===== src/rtl/vm2002_ctrl.sv =====
// vm2002_ctrl: coin vending controller (credit in nickels, per-item stock, registered outputs).
// Build option: define VM2002_CHANGE_EN to compile in the CHANGE state and greedy coin return.
module vm2002_ctrl #(
  parameter int MAX_CREDIT = 60,
  parameter int STOCK_INIT = 4
) (
  input  logic       clk,
  input  logic       reset,
  input  logic       coin_valid,
  input  logic [1:0] coin,
  input  logic       select_valid,
  input  logic [2:0] select,
  input  logic       cancel,
  input  logic       restock,
  output logic       coin_reject,
  output logic       dispense_valid,
  output logic [2:0] dispense_item,
  output logic       change_valid,
  output logic [1:0] change_coin,
  output logic [7:0] credit,
  output logic [1:0] status,
  output logic       busy
);

  localparam logic [1:0] NICKEL      = 2'd0;
  localparam logic [1:0] DIME        = 2'd1;
  localparam logic [1:0] QUARTER     = 2'd2;
  localparam logic [1:0] ILLEGALCOIN = 2'd3;

  localparam logic [1:0] AVAILABE    = 2'd0;
  localparam logic [1:0] UNAVAILABLE = 2'd1;
  localparam logic [1:0] ERROR       = 2'd2;

  localparam logic [1:0] IDLE     = 2'd0;
  localparam logic [1:0] CREDIT   = 2'd1;
  localparam logic [1:0] DISPENSE = 2'd2;
`ifdef VM2002_CHANGE_EN
  localparam logic [1:0] CHANGE   = 2'd3;
`endif

  localparam logic [7:0] MAX_C     = 8'(MAX_CREDIT);
  localparam logic [3:0] STOCK_RST = 4'(STOCK_INIT);

  function automatic logic [7:0] coinValue(input logic [1:0] c);
    logic [7:0] v;
    v = 8'd0;
    case (c)
      NICKEL:      v = 8'd1;
      DIME:        v = 8'd2;
      QUARTER:     v = 8'd5;
      ILLEGALCOIN: v = 8'd0;
    endcase
    return v;
  endfunction

  function automatic logic [7:0] itemCost(input logic [2:0] item);
    logic [7:0] c;
    case (item)
      3'd0:                c = 8'd10;
      3'd1, 3'd2, 3'd3:    c = 8'd20;
      3'd4:                c = 8'd40;
      3'd5:                c = 8'd25;
      3'd6:                c = 8'd30;
      default:             c = 8'd35;
    endcase
    return c;
  endfunction

  logic [1:0] r_state;
  logic [7:0] r_credit;
  logic [1:0] r_status;
  logic [2:0] r_sel;
  logic       r_coinReject;
  logic       r_dispValid;
  logic       r_busy;
  logic [3:0] r_stock [8];

  logic [1:0] w_nextState;
  logic [7:0] w_nextCredit;
  logic [1:0] w_nextStatus;
  logic [2:0] w_nextSel;
  logic       w_coinReject;
  logic       w_dispValid;
  logic       w_stockDec;
  logic       w_busyNext;
  logic [7:0] w_coinVal;
  logic [8:0] w_coinSum;
  logic       w_coinOk;

  assign w_coinVal = coinValue(coin);
  assign w_coinSum = {1'b0, r_credit} + {1'b0, w_coinVal};
  assign w_coinOk  = (w_coinVal != 8'd0) && (w_coinSum <= {1'b0, MAX_C});

`ifdef VM2002_CHANGE_EN
  logic       r_changeValid;
  logic [1:0] r_changeCoin;
  logic       w_changeValid;
  logic [1:0] w_changeCoin;
  logic [1:0] w_greedyCoin;

  // Largest coin that still fits in the credit left to return.
  assign w_greedyCoin = (r_credit >= 8'd5) ? QUARTER :
                        (r_credit >= 8'd2) ? DIME : NICKEL;
`else
  logic w_unusedCancel;
  assign w_unusedCancel = cancel;
`endif

  always_comb begin
    w_nextState  = r_state;
    w_nextCredit = r_credit;
    w_nextStatus = r_status;
    w_nextSel    = r_sel;
    w_coinReject = 1'b0;
    w_dispValid  = 1'b0;
    w_stockDec   = 1'b0;
`ifdef VM2002_CHANGE_EN
    w_changeValid = 1'b0;
    w_changeCoin  = NICKEL;
`endif
    case (r_state)
      IDLE: begin
        if (coin_valid) begin
          if (w_coinOk) begin
            w_nextCredit = w_coinSum[7:0];
            w_nextState  = CREDIT;
          end else begin
            w_coinReject = 1'b1;
          end
        end
      end
      CREDIT: begin
        // cancel beats select beats coin; a coin that loses is bounced
`ifdef VM2002_CHANGE_EN
        if (cancel) begin
          w_coinReject  = coin_valid;
          w_nextState   = CHANGE;
          w_changeValid = 1'b1;
          w_changeCoin  = w_greedyCoin;
          w_nextCredit  = r_credit - coinValue(w_greedyCoin);
        end else
`endif
        if (select_valid) begin
          w_coinReject = coin_valid;
          if (r_stock[select] == 4'd0) begin
            w_nextStatus = UNAVAILABLE;
          end else if (r_credit < itemCost(select)) begin
            w_nextStatus = ERROR;
          end else begin
            w_nextState  = DISPENSE;
            w_nextSel    = select;
            w_nextCredit = r_credit - itemCost(select);
            w_stockDec   = 1'b1;
            w_dispValid  = 1'b1;
            w_nextStatus = AVAILABE;
          end
        end else if (coin_valid) begin
          if (w_coinOk) w_nextCredit = w_coinSum[7:0];
          else          w_coinReject = 1'b1;
        end
      end
      DISPENSE: begin
        w_coinReject = coin_valid;
        if (r_credit == 8'd0) begin
          w_nextState = IDLE;
        end else begin
`ifdef VM2002_CHANGE_EN
          w_nextState   = CHANGE;
          w_changeValid = 1'b1;
          w_changeCoin  = w_greedyCoin;
          w_nextCredit  = r_credit - coinValue(w_greedyCoin);
`else
          w_nextState = CREDIT;
`endif
        end
      end
`ifdef VM2002_CHANGE_EN
      CHANGE: begin
        w_coinReject = coin_valid;
        if (r_credit == 8'd0) begin
          w_nextState = IDLE;
        end else begin
          w_changeValid = 1'b1;
          w_changeCoin  = w_greedyCoin;
          w_nextCredit  = r_credit - coinValue(w_greedyCoin);
        end
      end
`endif
      default: w_nextState = IDLE;
    endcase
  end

`ifdef VM2002_CHANGE_EN
  assign w_busyNext = (w_nextState == DISPENSE) || (w_nextState == CHANGE);
`else
  assign w_busyNext = (w_nextState == DISPENSE);
`endif

  always_ff @(posedge clk) begin
    if (reset) begin
      r_state      <= IDLE;
      r_credit     <= 8'd0;
      r_status     <= AVAILABE;
      r_sel        <= 3'd0;
      r_coinReject <= 1'b0;
      r_dispValid  <= 1'b0;
      r_busy       <= 1'b0;
    end else begin
      r_state      <= w_nextState;
      r_credit     <= w_nextCredit;
      r_status     <= w_nextStatus;
      r_sel        <= w_nextSel;
      r_coinReject <= w_coinReject;
      r_dispValid  <= w_dispValid;
      r_busy       <= w_busyNext;
    end
  end

  // Restock reloads everything and overrides a decrement in the same cycle.
  always_ff @(posedge clk) begin
    if (reset || restock) begin
      for (int k = 0; k < 8; k++) r_stock[k] <= STOCK_RST;
    end else if (w_stockDec) begin
      r_stock[w_nextSel] <= r_stock[w_nextSel] - 4'd1;
    end
  end

`ifdef VM2002_CHANGE_EN
  always_ff @(posedge clk) begin
    if (reset) begin
      r_changeValid <= 1'b0;
      r_changeCoin  <= NICKEL;
    end else begin
      r_changeValid <= w_changeValid;
      r_changeCoin  <= w_changeCoin;
    end
  end

  assign change_valid = r_changeValid;
  assign change_coin  = r_changeCoin;
`else
  assign change_valid = 1'b0;
  assign change_coin  = NICKEL;
`endif

  assign coin_reject    = r_coinReject;
  assign dispense_valid = r_dispValid;
  assign dispense_item  = r_sel;
  assign credit         = r_credit;
  assign status         = r_status;
  assign busy           = r_busy;

endmodule

===== config.mk =====
export PLATFORM = ihp-sg13g2
export DESIGN_NAME = vm2002_ctrl
export DESIGN_NICKNAME = d
export VERILOG_FILES = /design/src/rtl/vm2002_ctrl.sv
export SDC_FILE = /design/constraint.sdc
export NUM_CORES = 1
export LEC_CHECK = 0
export ABC_AREA = 1
export BUFFER_PORTS_ARGS = -buffer_cell sg13g2_buf_2
export CORE_UTILIZATION = 30
export DETAILED_ROUTE_END_ITERATION = 16
export PLACE_DENSITY_LB_ADDON = 0.3
export SYNTH_ARGS = -nofsm -noshare
export SYNTH_HDL_FRONTEND = slang
export SYNTH_SLANG_ARGS = --single-unit

===== constraint.sdc =====
create_clock -name clk -period 5.29 [get_ports clk]
set_clock_uncertainty 0.1 [all_clocks]
set_input_delay 0.7935 -clock clk [delete_from_list [all_inputs] [get_ports clk]]
set_output_delay 0.7935 -clock clk [all_outputs]
set_load 0.01 [all_outputs]

==> results of run 1 <==
registers in the layout (all words and copies together) (netlist names):
name	cells
r_state	2
coin_reject	1
r_stock	32
credit	8
status	2
dispense_item	3
power by group:
group	total, W	internal (W)	switching (W)
combinational	0.000106	0.0000366	0.0000695
sequential	0.000503	0.000495	0.00000757
clock	0.000142	0.0000626	0.0000786
cell usage in the layout (no fill, tap or decap), drive strengths merged:
| master | n |
|---|---|
| a221oi | 1 |
| nor2 | 73 |
| nand2 | 125 |
| nand2b | 2 |
| nand3b | 4 |
| nor4 | 6 |
| nor3 | 16 |
| buf | 44 |
| nor2b | 7 |
| a22oi | 4 |
| nand4 | 1 |
| and3 | 1 |
| dfrbpq | 48 |
| inv | 61 |
| and2 | 2 |
| xnor2 | 7 |
| tielo | 3 |
| nand3 | 27 |
| a21oi | 23 |
| o21ai | 33 |
| xor2 | 3 |
| tiehi | 48 |
worst reg2reg max path, stage by stage (launching register included):
cell and delay [ns]:
dfrbpq_1 0.26, nor2_1 0.08, o21ai_1 0.16, nand2_2 0.09, nand2_2 0.05, nand2_2 0.05, nand2_2 0.04, nand2_1 0.06
nand2_2 0.05, nand2_2 0.07, nand2_2 0.06, nand2_2 0.13, nand2_2 0.13, nand2_2 0.09, buf_1 0.15, nand2_1 0.06
nand2_1 0.05, nand2_1 0.05, nand2_2 0.06, nor2_2 0.17, inv_4 0.09, nor2_2 0.08, xnor2_1 0.39, nor2_1 0.10
nor2_1 0.07
stage by stage:
step                cell area [sq um]  instances  utilization (%)
finish                           6340        539             35.1
global route                     6340        539             35.1
CTS                              6340        539             35.1
detailed placement               6210        530             34.3
global placement                 6210        530             34.3
floorplan                        6010        505                -
final cells by class:
cell class / count / area [sq um]
fillers: 1253 / 11800
multi-input cells: 335 / 2850
flip-flops and latches: 48 / 2350
tie cells: 51 / 370
inverters: 61 / 347
repair buffers: 35 / 299
clock buffers: 9 / 131
worst max path at each step:
| stage | startpoint | end | slack (ns) |
|---|---|---|---|
| 5_1_grt | select[0] | r_stock[2][2] | 1.52 |
| 3_5_place_dp | select[0] | r_stock[6][2] | 1.63 |
| 6_report | select[0] | r_stock[3][2] | 1.90 |
| 4_1_cts | select[0] | r_stock[6][2] | 1.87 |
| 2_1_floorplan | select[2] | r_stock[3][2] | 2.53 |
| 3_3_place_gp | select[0] | r_stock[6][2] | 1.66 |
per-layer routing:
layer   GRT usage (%)  vias to the layer above  routed length [um]
Metal1              -                     1599                   -
Metal2           13.2                     1277                5820
Metal3           8.77                       65                5090
Metal4         0.0307                        0                 361
Metal5              0                        -                   0
cells by family after synthesis:
logic type	count (synthesis)	share of synthesized area, %
flops	48	41.6
other cells	2	0.257
buf+inv	71	7.74
simple gates	264	37.8
xor+xnor	10	2.57
compound gates	61	10.0
==> metrics.txt, run 1 <==
critical path buffer and inverter count 3; start point of the worst min-delay path r_stock[4][0]; fraction of synthesized cell area taken by the top area cell type 41.6%; largest area contributor in the synthesized netlist dfrbpq_1; hold violation total from the final report 0; crit path max-delay cell type xnor2_1; average routed wire per standard cell between 20 and 25 um; Worst Hold Path EP r_stock[4][0]; number of well taps 0; Max clock buf depth 2; max-slew violation count 0; routability congestion estimate from global placement between 0.4 and 0.5; Horiz. Die Dim 172 um; post-route setup TNS 0 ns; antenna violations before repair 0; clock transition at the registers of the reported paths 0.05 ns; overall power after layout 0.000751 W; post-placement worst setup slack 1.63 ns; DRC violations left 0; clock latency on the worst-skew pair approximately 0.23 ns; overall die height 172 um; top_reg_cell synth dfrbpq_1; vias in the first global route 2,913; number of antenna cells inserted 0; register-to-register setup slack 2.47 ns; drt total wl 11.3 mm; Synth cell types 29; count of endpoints failing setup in the final report 0; hold_buf cts 0; vias after detailed routing 2,941; Max stage delay on crit path 0.39 ns; Crit path depth 26; register area share after synthesis between 40% and 50%; detailed-route vias per instance 5.46; fin worst setup slack around 1.9 ns; class of the tightest hold or removal check flop to flop; CTS sink count 48; Fin Hold WS 0.209 ns; r2r worst-path depth 24; total congestion overflow after global routing 0; CP required 5.29 ns; pin count of the biggest net entering global routing 9; post-CTS setup repair buffer count 0; Max-Slew Margin vs Limit around four fifths; leakage power of the design roughly 740 nW; synthesized cell area 5650 sq um; Worst Hold Path Cells 2; Synth top cells by count nand2_1, nor2_1, inv_1; biggest fanout along the worst timing path 8; half-perimeter wire length after detailed placement ~8.9 mm; CTS tree done; share of the clock period used by the worst path after layout roughly 64%; pins over their fanout limit 0; launch point of the worst reg-to-reg path credit[0]; most frequent CP cell nand2_2; Yosys warning count 1; top area cells in the synthesized netlist dfrbpq_1, nand2_1, nor2_1; clock root buffer buf_4; Setup crit start kind input port; outcome complete, no violations; Net count, final between 500 and 600; CP arrival about 3.4 ns; core box area 18,100 sq um; Post-Synthesis Mean Instance Area 12.4 sq um; number of buffers created by CTS 9; port bufs 25; maximum level of the CTS H-tree 3; Die Footprint 29,700 sq um; number of standard cells after synthesis between 400 and 500; max-cap viol count 0; category of the worst setup path capture point flop; RSZ-0062 raised after global routing false; Crit path max-delay family simple AND/OR/NAND/NOR gates; global-route wire length before repair 17.9 mm; signed area change from the synthesized netlist to the final layout 12.3%; share of cells above drive strength 1 10.6%; detailed-router iteration count before antenna repair 4; number of placement rows 35; count of boundary I/O pins 30; leading cell type by number of instances after synthesis nand2_1; GR Util All Layers under 10%; 1st-iter DRT viols between 150 and 200; starting density of the core 31.2%; end of the worst register-to-register path r_stock[3][2]; Resize count post-CTS 0; register bit count reported by yosys 48; remaining antenna violation count 0; classification of the worst setup path input port to flop; achievable frequency 0.295 GHz; final worst path period need roughly 3.4 ns; slew at the pin closest to its max-slew limit 0.469 ns; Cell Pwr Density 118 nW/um^2; Max rail drop VDD 2.47 mV
(Power assumes the default switching activity.)
==> run 2, diff against run 1 <==
==> constraint.sdc (replaced) <==
create_clock -name clk -period 3.5 [get_ports clk]
set_clock_uncertainty 0.1 [all_clocks]
set_input_delay 0.525 -clock clk [delete_from_list [all_inputs] [get_ports clk]]
set_output_delay 0.525 -clock clk [all_outputs]
set_load 0.01 [all_outputs]
==> run 2 against run 1 <==
- clock-buffer cell count did not move
- hold slack worse by 0.0089 ns
- first-iteration DRC count shrank 27%
- total power grew 52%
- utilization up 0.32 points
- clock power is 53% higher
- routed wire length grew 0.94%
==> metrics.txt, run 2 (synthesis gave the netlist of run 1 again) <==
Fin Hold WS 0.201 ns (-0.00890 ns); pin count of the biggest net entering global routing 9 (unchanged); hold violation total from the final report 0 (unchanged); clock transition at the registers of the reported paths 0.05 ns (about the same); most common cell after layout, fill and taps aside nand2_1; vias in the first global route 2,960 (+1.6%); signed area change from the synthesized netlist to the final layout 13.3%; CTS sink count 48 (unchanged); number of placement rows 35 (unchanged); Resize count post-CTS 0 (unchanged); max-slew violation count 0 (unchanged); post-route setup TNS 0 ns (unchanged); half-perimeter wire length after detailed placement 9.07 mm (+2.4%); leakage power of the design 733 nW (-1.2%); overall power after layout 0.00114 W (+52%); 1st-iter DRT viols 127 (-27%); average routed wire per standard cell 20.8 um (-0.54%); count of boundary I/O pins 30 (unchanged); port bufs 25 (unchanged); GR Metal4 Demand/Resource 0% (-0.031 points); DRC violations left 0 (unchanged); Max-Slew Margin vs Limit 86.8% (+5.6 points); class of the tightest hold or removal check flop to flop; RSZ-0062 raised after global routing false; vias after detailed routing 2,955 (+0.48%); detailed-route vias per instance 5.40 (-0.99%); CP required 3.52 ns (-1.77 ns); CTS tree done; Setup crit start kind input port; number of antenna cells inserted 0 (unchanged); core box area 18,100 sq um (unchanged); largest register by flop count r_stock; post-CTS setup repair buffer count 0 (unchanged); starting density of the core 31.2% (unchanged); global-route wire length before repair 18.0 mm (+0.20%); count of endpoints failing setup in the final report 0 (unchanged); Cell Pwr Density 178 nW/um^2 (+50%); fill cell total of the finished layout 1,275 (+1.8%); clock root buffer buf_4; maximum level of the CTS H-tree 3 (unchanged); Die Footprint 29,700 sq um (unchanged); cell area after layout 6400 sq um (+0.92%); Max clock buf depth 2 (unchanged); number of buffers created by CTS 9 (unchanged); post-placement cell area 6270 sq um (+0.93%); Metal3 track demand over resource in global routing 8.69% (-0.084 points); outcome complete, no violations; routability congestion estimate from global placement 0.453 (-2.9%); final worst path period need 2.86 ns; max-cap viol count 0 (unchanged); category of the worst setup path capture point flop; share of the clock period used by the worst path after layout ~80%; remaining antenna violation count 0 (unchanged); Net count, final 560 (+1.4%); antenna violations before repair 0 (unchanged); overall die height 172 um (unchanged); most crowded layer after global routing Metal2; max FFs per register 32 (unchanged); achievable frequency between 0.3 and 0.4 GHz; Horiz. Die Dim 172 um (unchanged); pins over their fanout limit 0 (unchanged); total congestion overflow after global routing 0 (unchanged); number of well taps 0 (unchanged); hold_buf cts 0 (unchanged); biggest fanout along the worst timing path 8 (unchanged); share of cells above drive strength 1 10.4% (-0.15 points); CP arrival 2.87 ns (-0.53 ns); detailed-router iteration count before antenna repair 4 (unchanged); top library cells by usage in the layout, fill and taps aside nand2_1, nor2_1, inv_1; drt total wl 11.4 mm (+0.94%); Metal2 demand-to-capacity share in global routing 13.3% (+0.15 points); clock latency on the worst-skew pair 0.24 ns (about the same); Max rail drop VDD 3.12 mV (+26%); GR Util All Layers 5.39% (about the same); classification of the worst setup path input port to flop; slew at the pin closest to its max-slew limit 0.330 ns (-0.139 ns); final design utilization 35.4% (+0.32 points)
-- run 2: routing by layer --
layer,routed length (um),up-vias
Metal1,-,1617
Metal2,5900,1273
Metal3,5120,63
Metal4,351,2
Metal5,15,-
-- run 2: area by class of cell --
cell class              count  area (sq um)  area share (%)
clock buffers               9           131            2.04
inverters                  61           347            5.41
tie cells                  51           370            5.78
repair buffers             43           357            5.58
multi-input cells         335          2850            44.5
flip-flops and latches     48          2350            36.7
-- run 2: final timing paths --
check | from | end | slack [ns] | cells past startpoint
setup / recovery | select[1] | r_stock[0][2] | 0.64 | 27
hold / removal | credit[7] | credit[7] | 0.20 | 1
setup reg to reg | credit[0] | r_stock[0][2] | 0.93 | 24
hold reg to reg | credit[7] | credit[7] | 0.20 | 1
-- run 2: worst max-delay path: stages --
cell and delay, ns:
buf_2 0.11, nor2_2 0.06, inv_1 0.09, nand2_1 0.10
xnor2_1 0.13, nand2_2 0.09, nand2_2 0.05, nand2_2 0.05
nand2_2 0.04, nand2_1 0.06, nand2_2 0.05, nand2_2 0.07
nand2_2 0.07, nand3_1 0.12, buf_1 0.19, buf_1 0.12
nand3_1 0.05, nand2_1 0.06, nand2_1 0.05, nand2_2 0.05
nor2_2 0.17, inv_4 0.09, nor2_2 0.07, xnor2_1 0.10
buf_1 0.19, nor2b_1 0.06, nor2_1 0.05
-- run 2: power breakdown --
| part | switching, W | internal (W) | total [W] |
|---|---|---|---|
| Sequential | 0.0000113 | 0.000748 | 0.000760 |
| Combinational | 0.000106 | 0.0000568 | 0.000163 |
| Clock | 0.000122 | 0.0000946 | 0.000217 |
| Total | 0.000239 | 0.000900 | 0.00114 |
-- run 2: stage by stage --
step	cells	worst slack [ns]
after floorplan	505	1.01
after global placement	538	0.388
after detailed placement	538	0.395
after CTS	547	0.636
after global routing	547	0.373
final	547	0.644
==> run 3, diff against run 2 <==
--- a/config.mk
+++ b/config.mk
@@ -5,7 +5,7 @@
 export SDC_FILE = /design/constraint.sdc
 export NUM_CORES = 1
 export LEC_CHECK = 0
-export ABC_AREA = 1
+export ABC_AREA = 0
 export BUFFER_PORTS_ARGS = -buffer_cell sg13g2_buf_2
 export CORE_UTILIZATION = 30
 export DETAILED_ROUTE_END_ITERATION = 16
==> constraint.sdc (replaced) <==
create_clock -name clk -period 2.6 [get_ports clk]
set_clock_uncertainty 0.1 [all_clocks]
set_input_delay 0.39 -clock clk [delete_from_list [all_inputs] [get_ports clk]]
set_output_delay 0.39 -clock clk [all_outputs]
set_load 0.01 [all_outputs]
==> run 3 against run 2 <==
- setup slack got worse by 0.57 ns
- critical path depth down 11
- first-iteration DRC count shrank 18%
- critical endpoint is now r_stock[0][3]
==> metrics.txt, run 3 <==
average routed wire per standard cell 22.3 um (+7.4%); register bit count reported by yosys 48 (unchanged); top area cells in the synthesized netlist dfrbpq_1, nand2_1, mux2_1; Post-Synthesis Mean Instance Area 14.3 sq um (+15%); Synth cell types 32 (+10%); CTS tree done; Max-Slew Margin vs Limit 83.7% (-3.1 points); vias after detailed routing 3,240 (+9.6%); share of cells above drive strength 1 10.7% (+0.28 points); number of buffers created by CTS 9 (unchanged); CTS sink count 48 (unchanged); number of well taps 0 (unchanged); Setup crit start kind input port; Net count, final 583 (+4.1%); max-cap viol count 0 (unchanged); antenna violations before repair 0 (unchanged); category of the worst setup path capture point flop; overall die height 179 um (+3.7%); count of endpoints failing setup in the final report 0 (unchanged); outcome complete, no violations; post-route setup TNS 0 ns (unchanged); CP arrival 2.45 ns (-0.42 ns); achievable frequency 0.397 GHz; GR Util All Layers 5.49% (+0.11 points); CP required 2.53 ns (-0.99 ns); detailed-route vias per instance 5.68 (+5.2%); count of boundary I/O pins 30 (unchanged); Fin Hold WS 0.199 ns (-0.00150 ns); Yosys warning count 1 (unchanged); signed area change from the synthesized netlist to the final layout 18.7%; Synth top cells by count nand2_1, dfrbpq_1, o21ai_1; core box area 20,000 sq um (+11%); Horiz. Die Dim 179 um (+3.7%); total congestion overflow after global routing 0 (unchanged); slew at the pin closest to its max-slew limit 0.409 ns (+0.0789 ns); classification of the worst setup path input port to flop; clock root buffer buf_8; class of the tightest hold or removal check flop to flop; fraction of synthesized cell area taken by the top area cell type 38.0% (-3.6 points); top_reg_cell synth dfrbpq_1; share of the clock period used by the worst path after layout 97.0%; detailed-router iteration count before antenna repair 4 (unchanged); global-route wire length before repair 20.0 mm (+11%); Finished Layout Cells 570 (+4.2%); drt total wl 12.7 mm (+12%); half-perimeter wire length after detailed placement 9.99 mm (+10%); port bufs 25 (unchanged); remaining antenna violation count 0 (unchanged); routability congestion estimate from global placement 0.446 (-1.6%); final design utilization 36.7% (+1.3 points); final worst path period need 2.52 ns; starting density of the core 30.9% (-0.27 points); Max clock buf depth 2 (unchanged); Max rail drop VDD 5.33 mV (+71%); biggest fanout along the worst timing path 8 (unchanged); Die Footprint 31,900 sq um (+7.6%); clock latency on the worst-skew pair 0.18 ns (-0.06 ns); max FFs per register 32 (unchanged); top library cells by usage in the layout, fill and taps aside buf_1, nand2_1, dfrbpq_1, tiehi, o21ai_1; pins over their fanout limit 0 (unchanged); vias in the first global route 3,217 (+8.7%); clock transition at the registers of the reported paths 0.03 ns (-0.02 ns); number of standard cells after synthesis 434 (-4.8%); number of antenna cells inserted 0 (unchanged); Cell Pwr Density 221 nW/um^2 (+24%); max-slew violation count 0 (unchanged); hold violation total from the final report 0 (unchanged); number of placement rows 37 (+5.7%); largest area contributor in the synthesized netlist dfrbpq_1; post-placement cell count 552 (+2.6%); leakage power of the design 815 nW (+11%); most common cell after layout, fill and taps aside buf_1; 1st-iter DRT viols 104 (-18%); maximum level of the CTS H-tree 3 (unchanged); largest register by flop count r_stock; leading cell type by number of instances after synthesis nand2_1; synthesized cell area 6190 sq um (+9.6%); register area share after synthesis 38.0% (-3.6 points); DRC violations left 0 (unchanged); pin count of the biggest net entering global routing 9 (unchanged)
run 3: path summary, 6_finish.rpt:
kind	depth (start not counted)	endpoint	slack, ns	from
hold / removal	2	credit[7]	0.20	credit[7]
setup / recovery	16	r_stock[0][3]	0.08	select[1]
setup reg to reg	13	r_stock[0][3]	0.19	r_stock[2][1]
hold reg to reg	2	credit[7]	0.20	credit[7]
run 3: logic make-up (layout without fill, tap and decap cells):
logic type / count (synthesis) / after routing / synth area share, %
AOI/OAI and AO/OA: 91 / 91 / 14.5
buffers and inverters: 54 / 141 / 8.59
muxes: 24 / 24 / 7.68
and+or+nand+nor: 203 / 203 / 28.2
xor gates and xnor gates: 12 / 12 / 2.81
DFF: 48 / 48 / 38.0
other: 2 / 51 / 0.234
run 3: critical path, stage by stage:
cell      delay, ns
buf_2          0.08
buf_8          0.09
buf_8          0.08
xnor2_1        0.13
nand2_2        0.08
a221oi_1       0.19
a221oi_1       0.14
buf_2          0.14
mux2_2         0.18
buf_2          0.12
mux2_1         0.17
a22oi_1        0.12
nand4_1        0.19
xor2_1         0.15
buf_4          0.12
o21ai_1        0.10
run 3: final cells by class:
class,count,area (sq um)
fillers,1330,12700
multi-input cells,330,3310
flip-flops and latches,48,2350
repair buffers,113,1000
tie cells,51,370
clock buffers,9,212
inverters,19,103
run 3: where the power goes:
group	total, W	switching [W]	internal (W)
Sequential	0.00101	0.0000121	0.000998
Clock	0.000453	0.000198	0.000255
Combinational	0.000164	0.0000957	0.0000680
run 3: through the flow:
step | total power, W | setup slack (ns) | cell area (sq um)
6_report | 0.00163 | 0.0786 | 7350
5_1_grt | 0.00169 | -0.0548 | 7350
4_1_cts | 0.00164 | 0.0224 | 7250
3_5_place_dp | 0.00118 | -0.156 | 7030
3_3_place_gp | 0.00118 | -0.132 | 7030
2_1_floorplan | 0.00113 | 0.108 | 6550
run 3: per-layer routing:
metal	global-route usage (%)	wire length (um)
Metal5	0	0
Metal4	0	161
Metal3	8.54	5360
Metal2	14.0	7220
run 3: repair_timing:
| action | 4_1_cts | 5_1_grt |
|---|---|---|
| resized for setup | 0 | 8 |
| setup buffers | 0 | 9 |
| setup endpoints to repair | 0 | 27 |
| hold buffers | 0 | 0 |
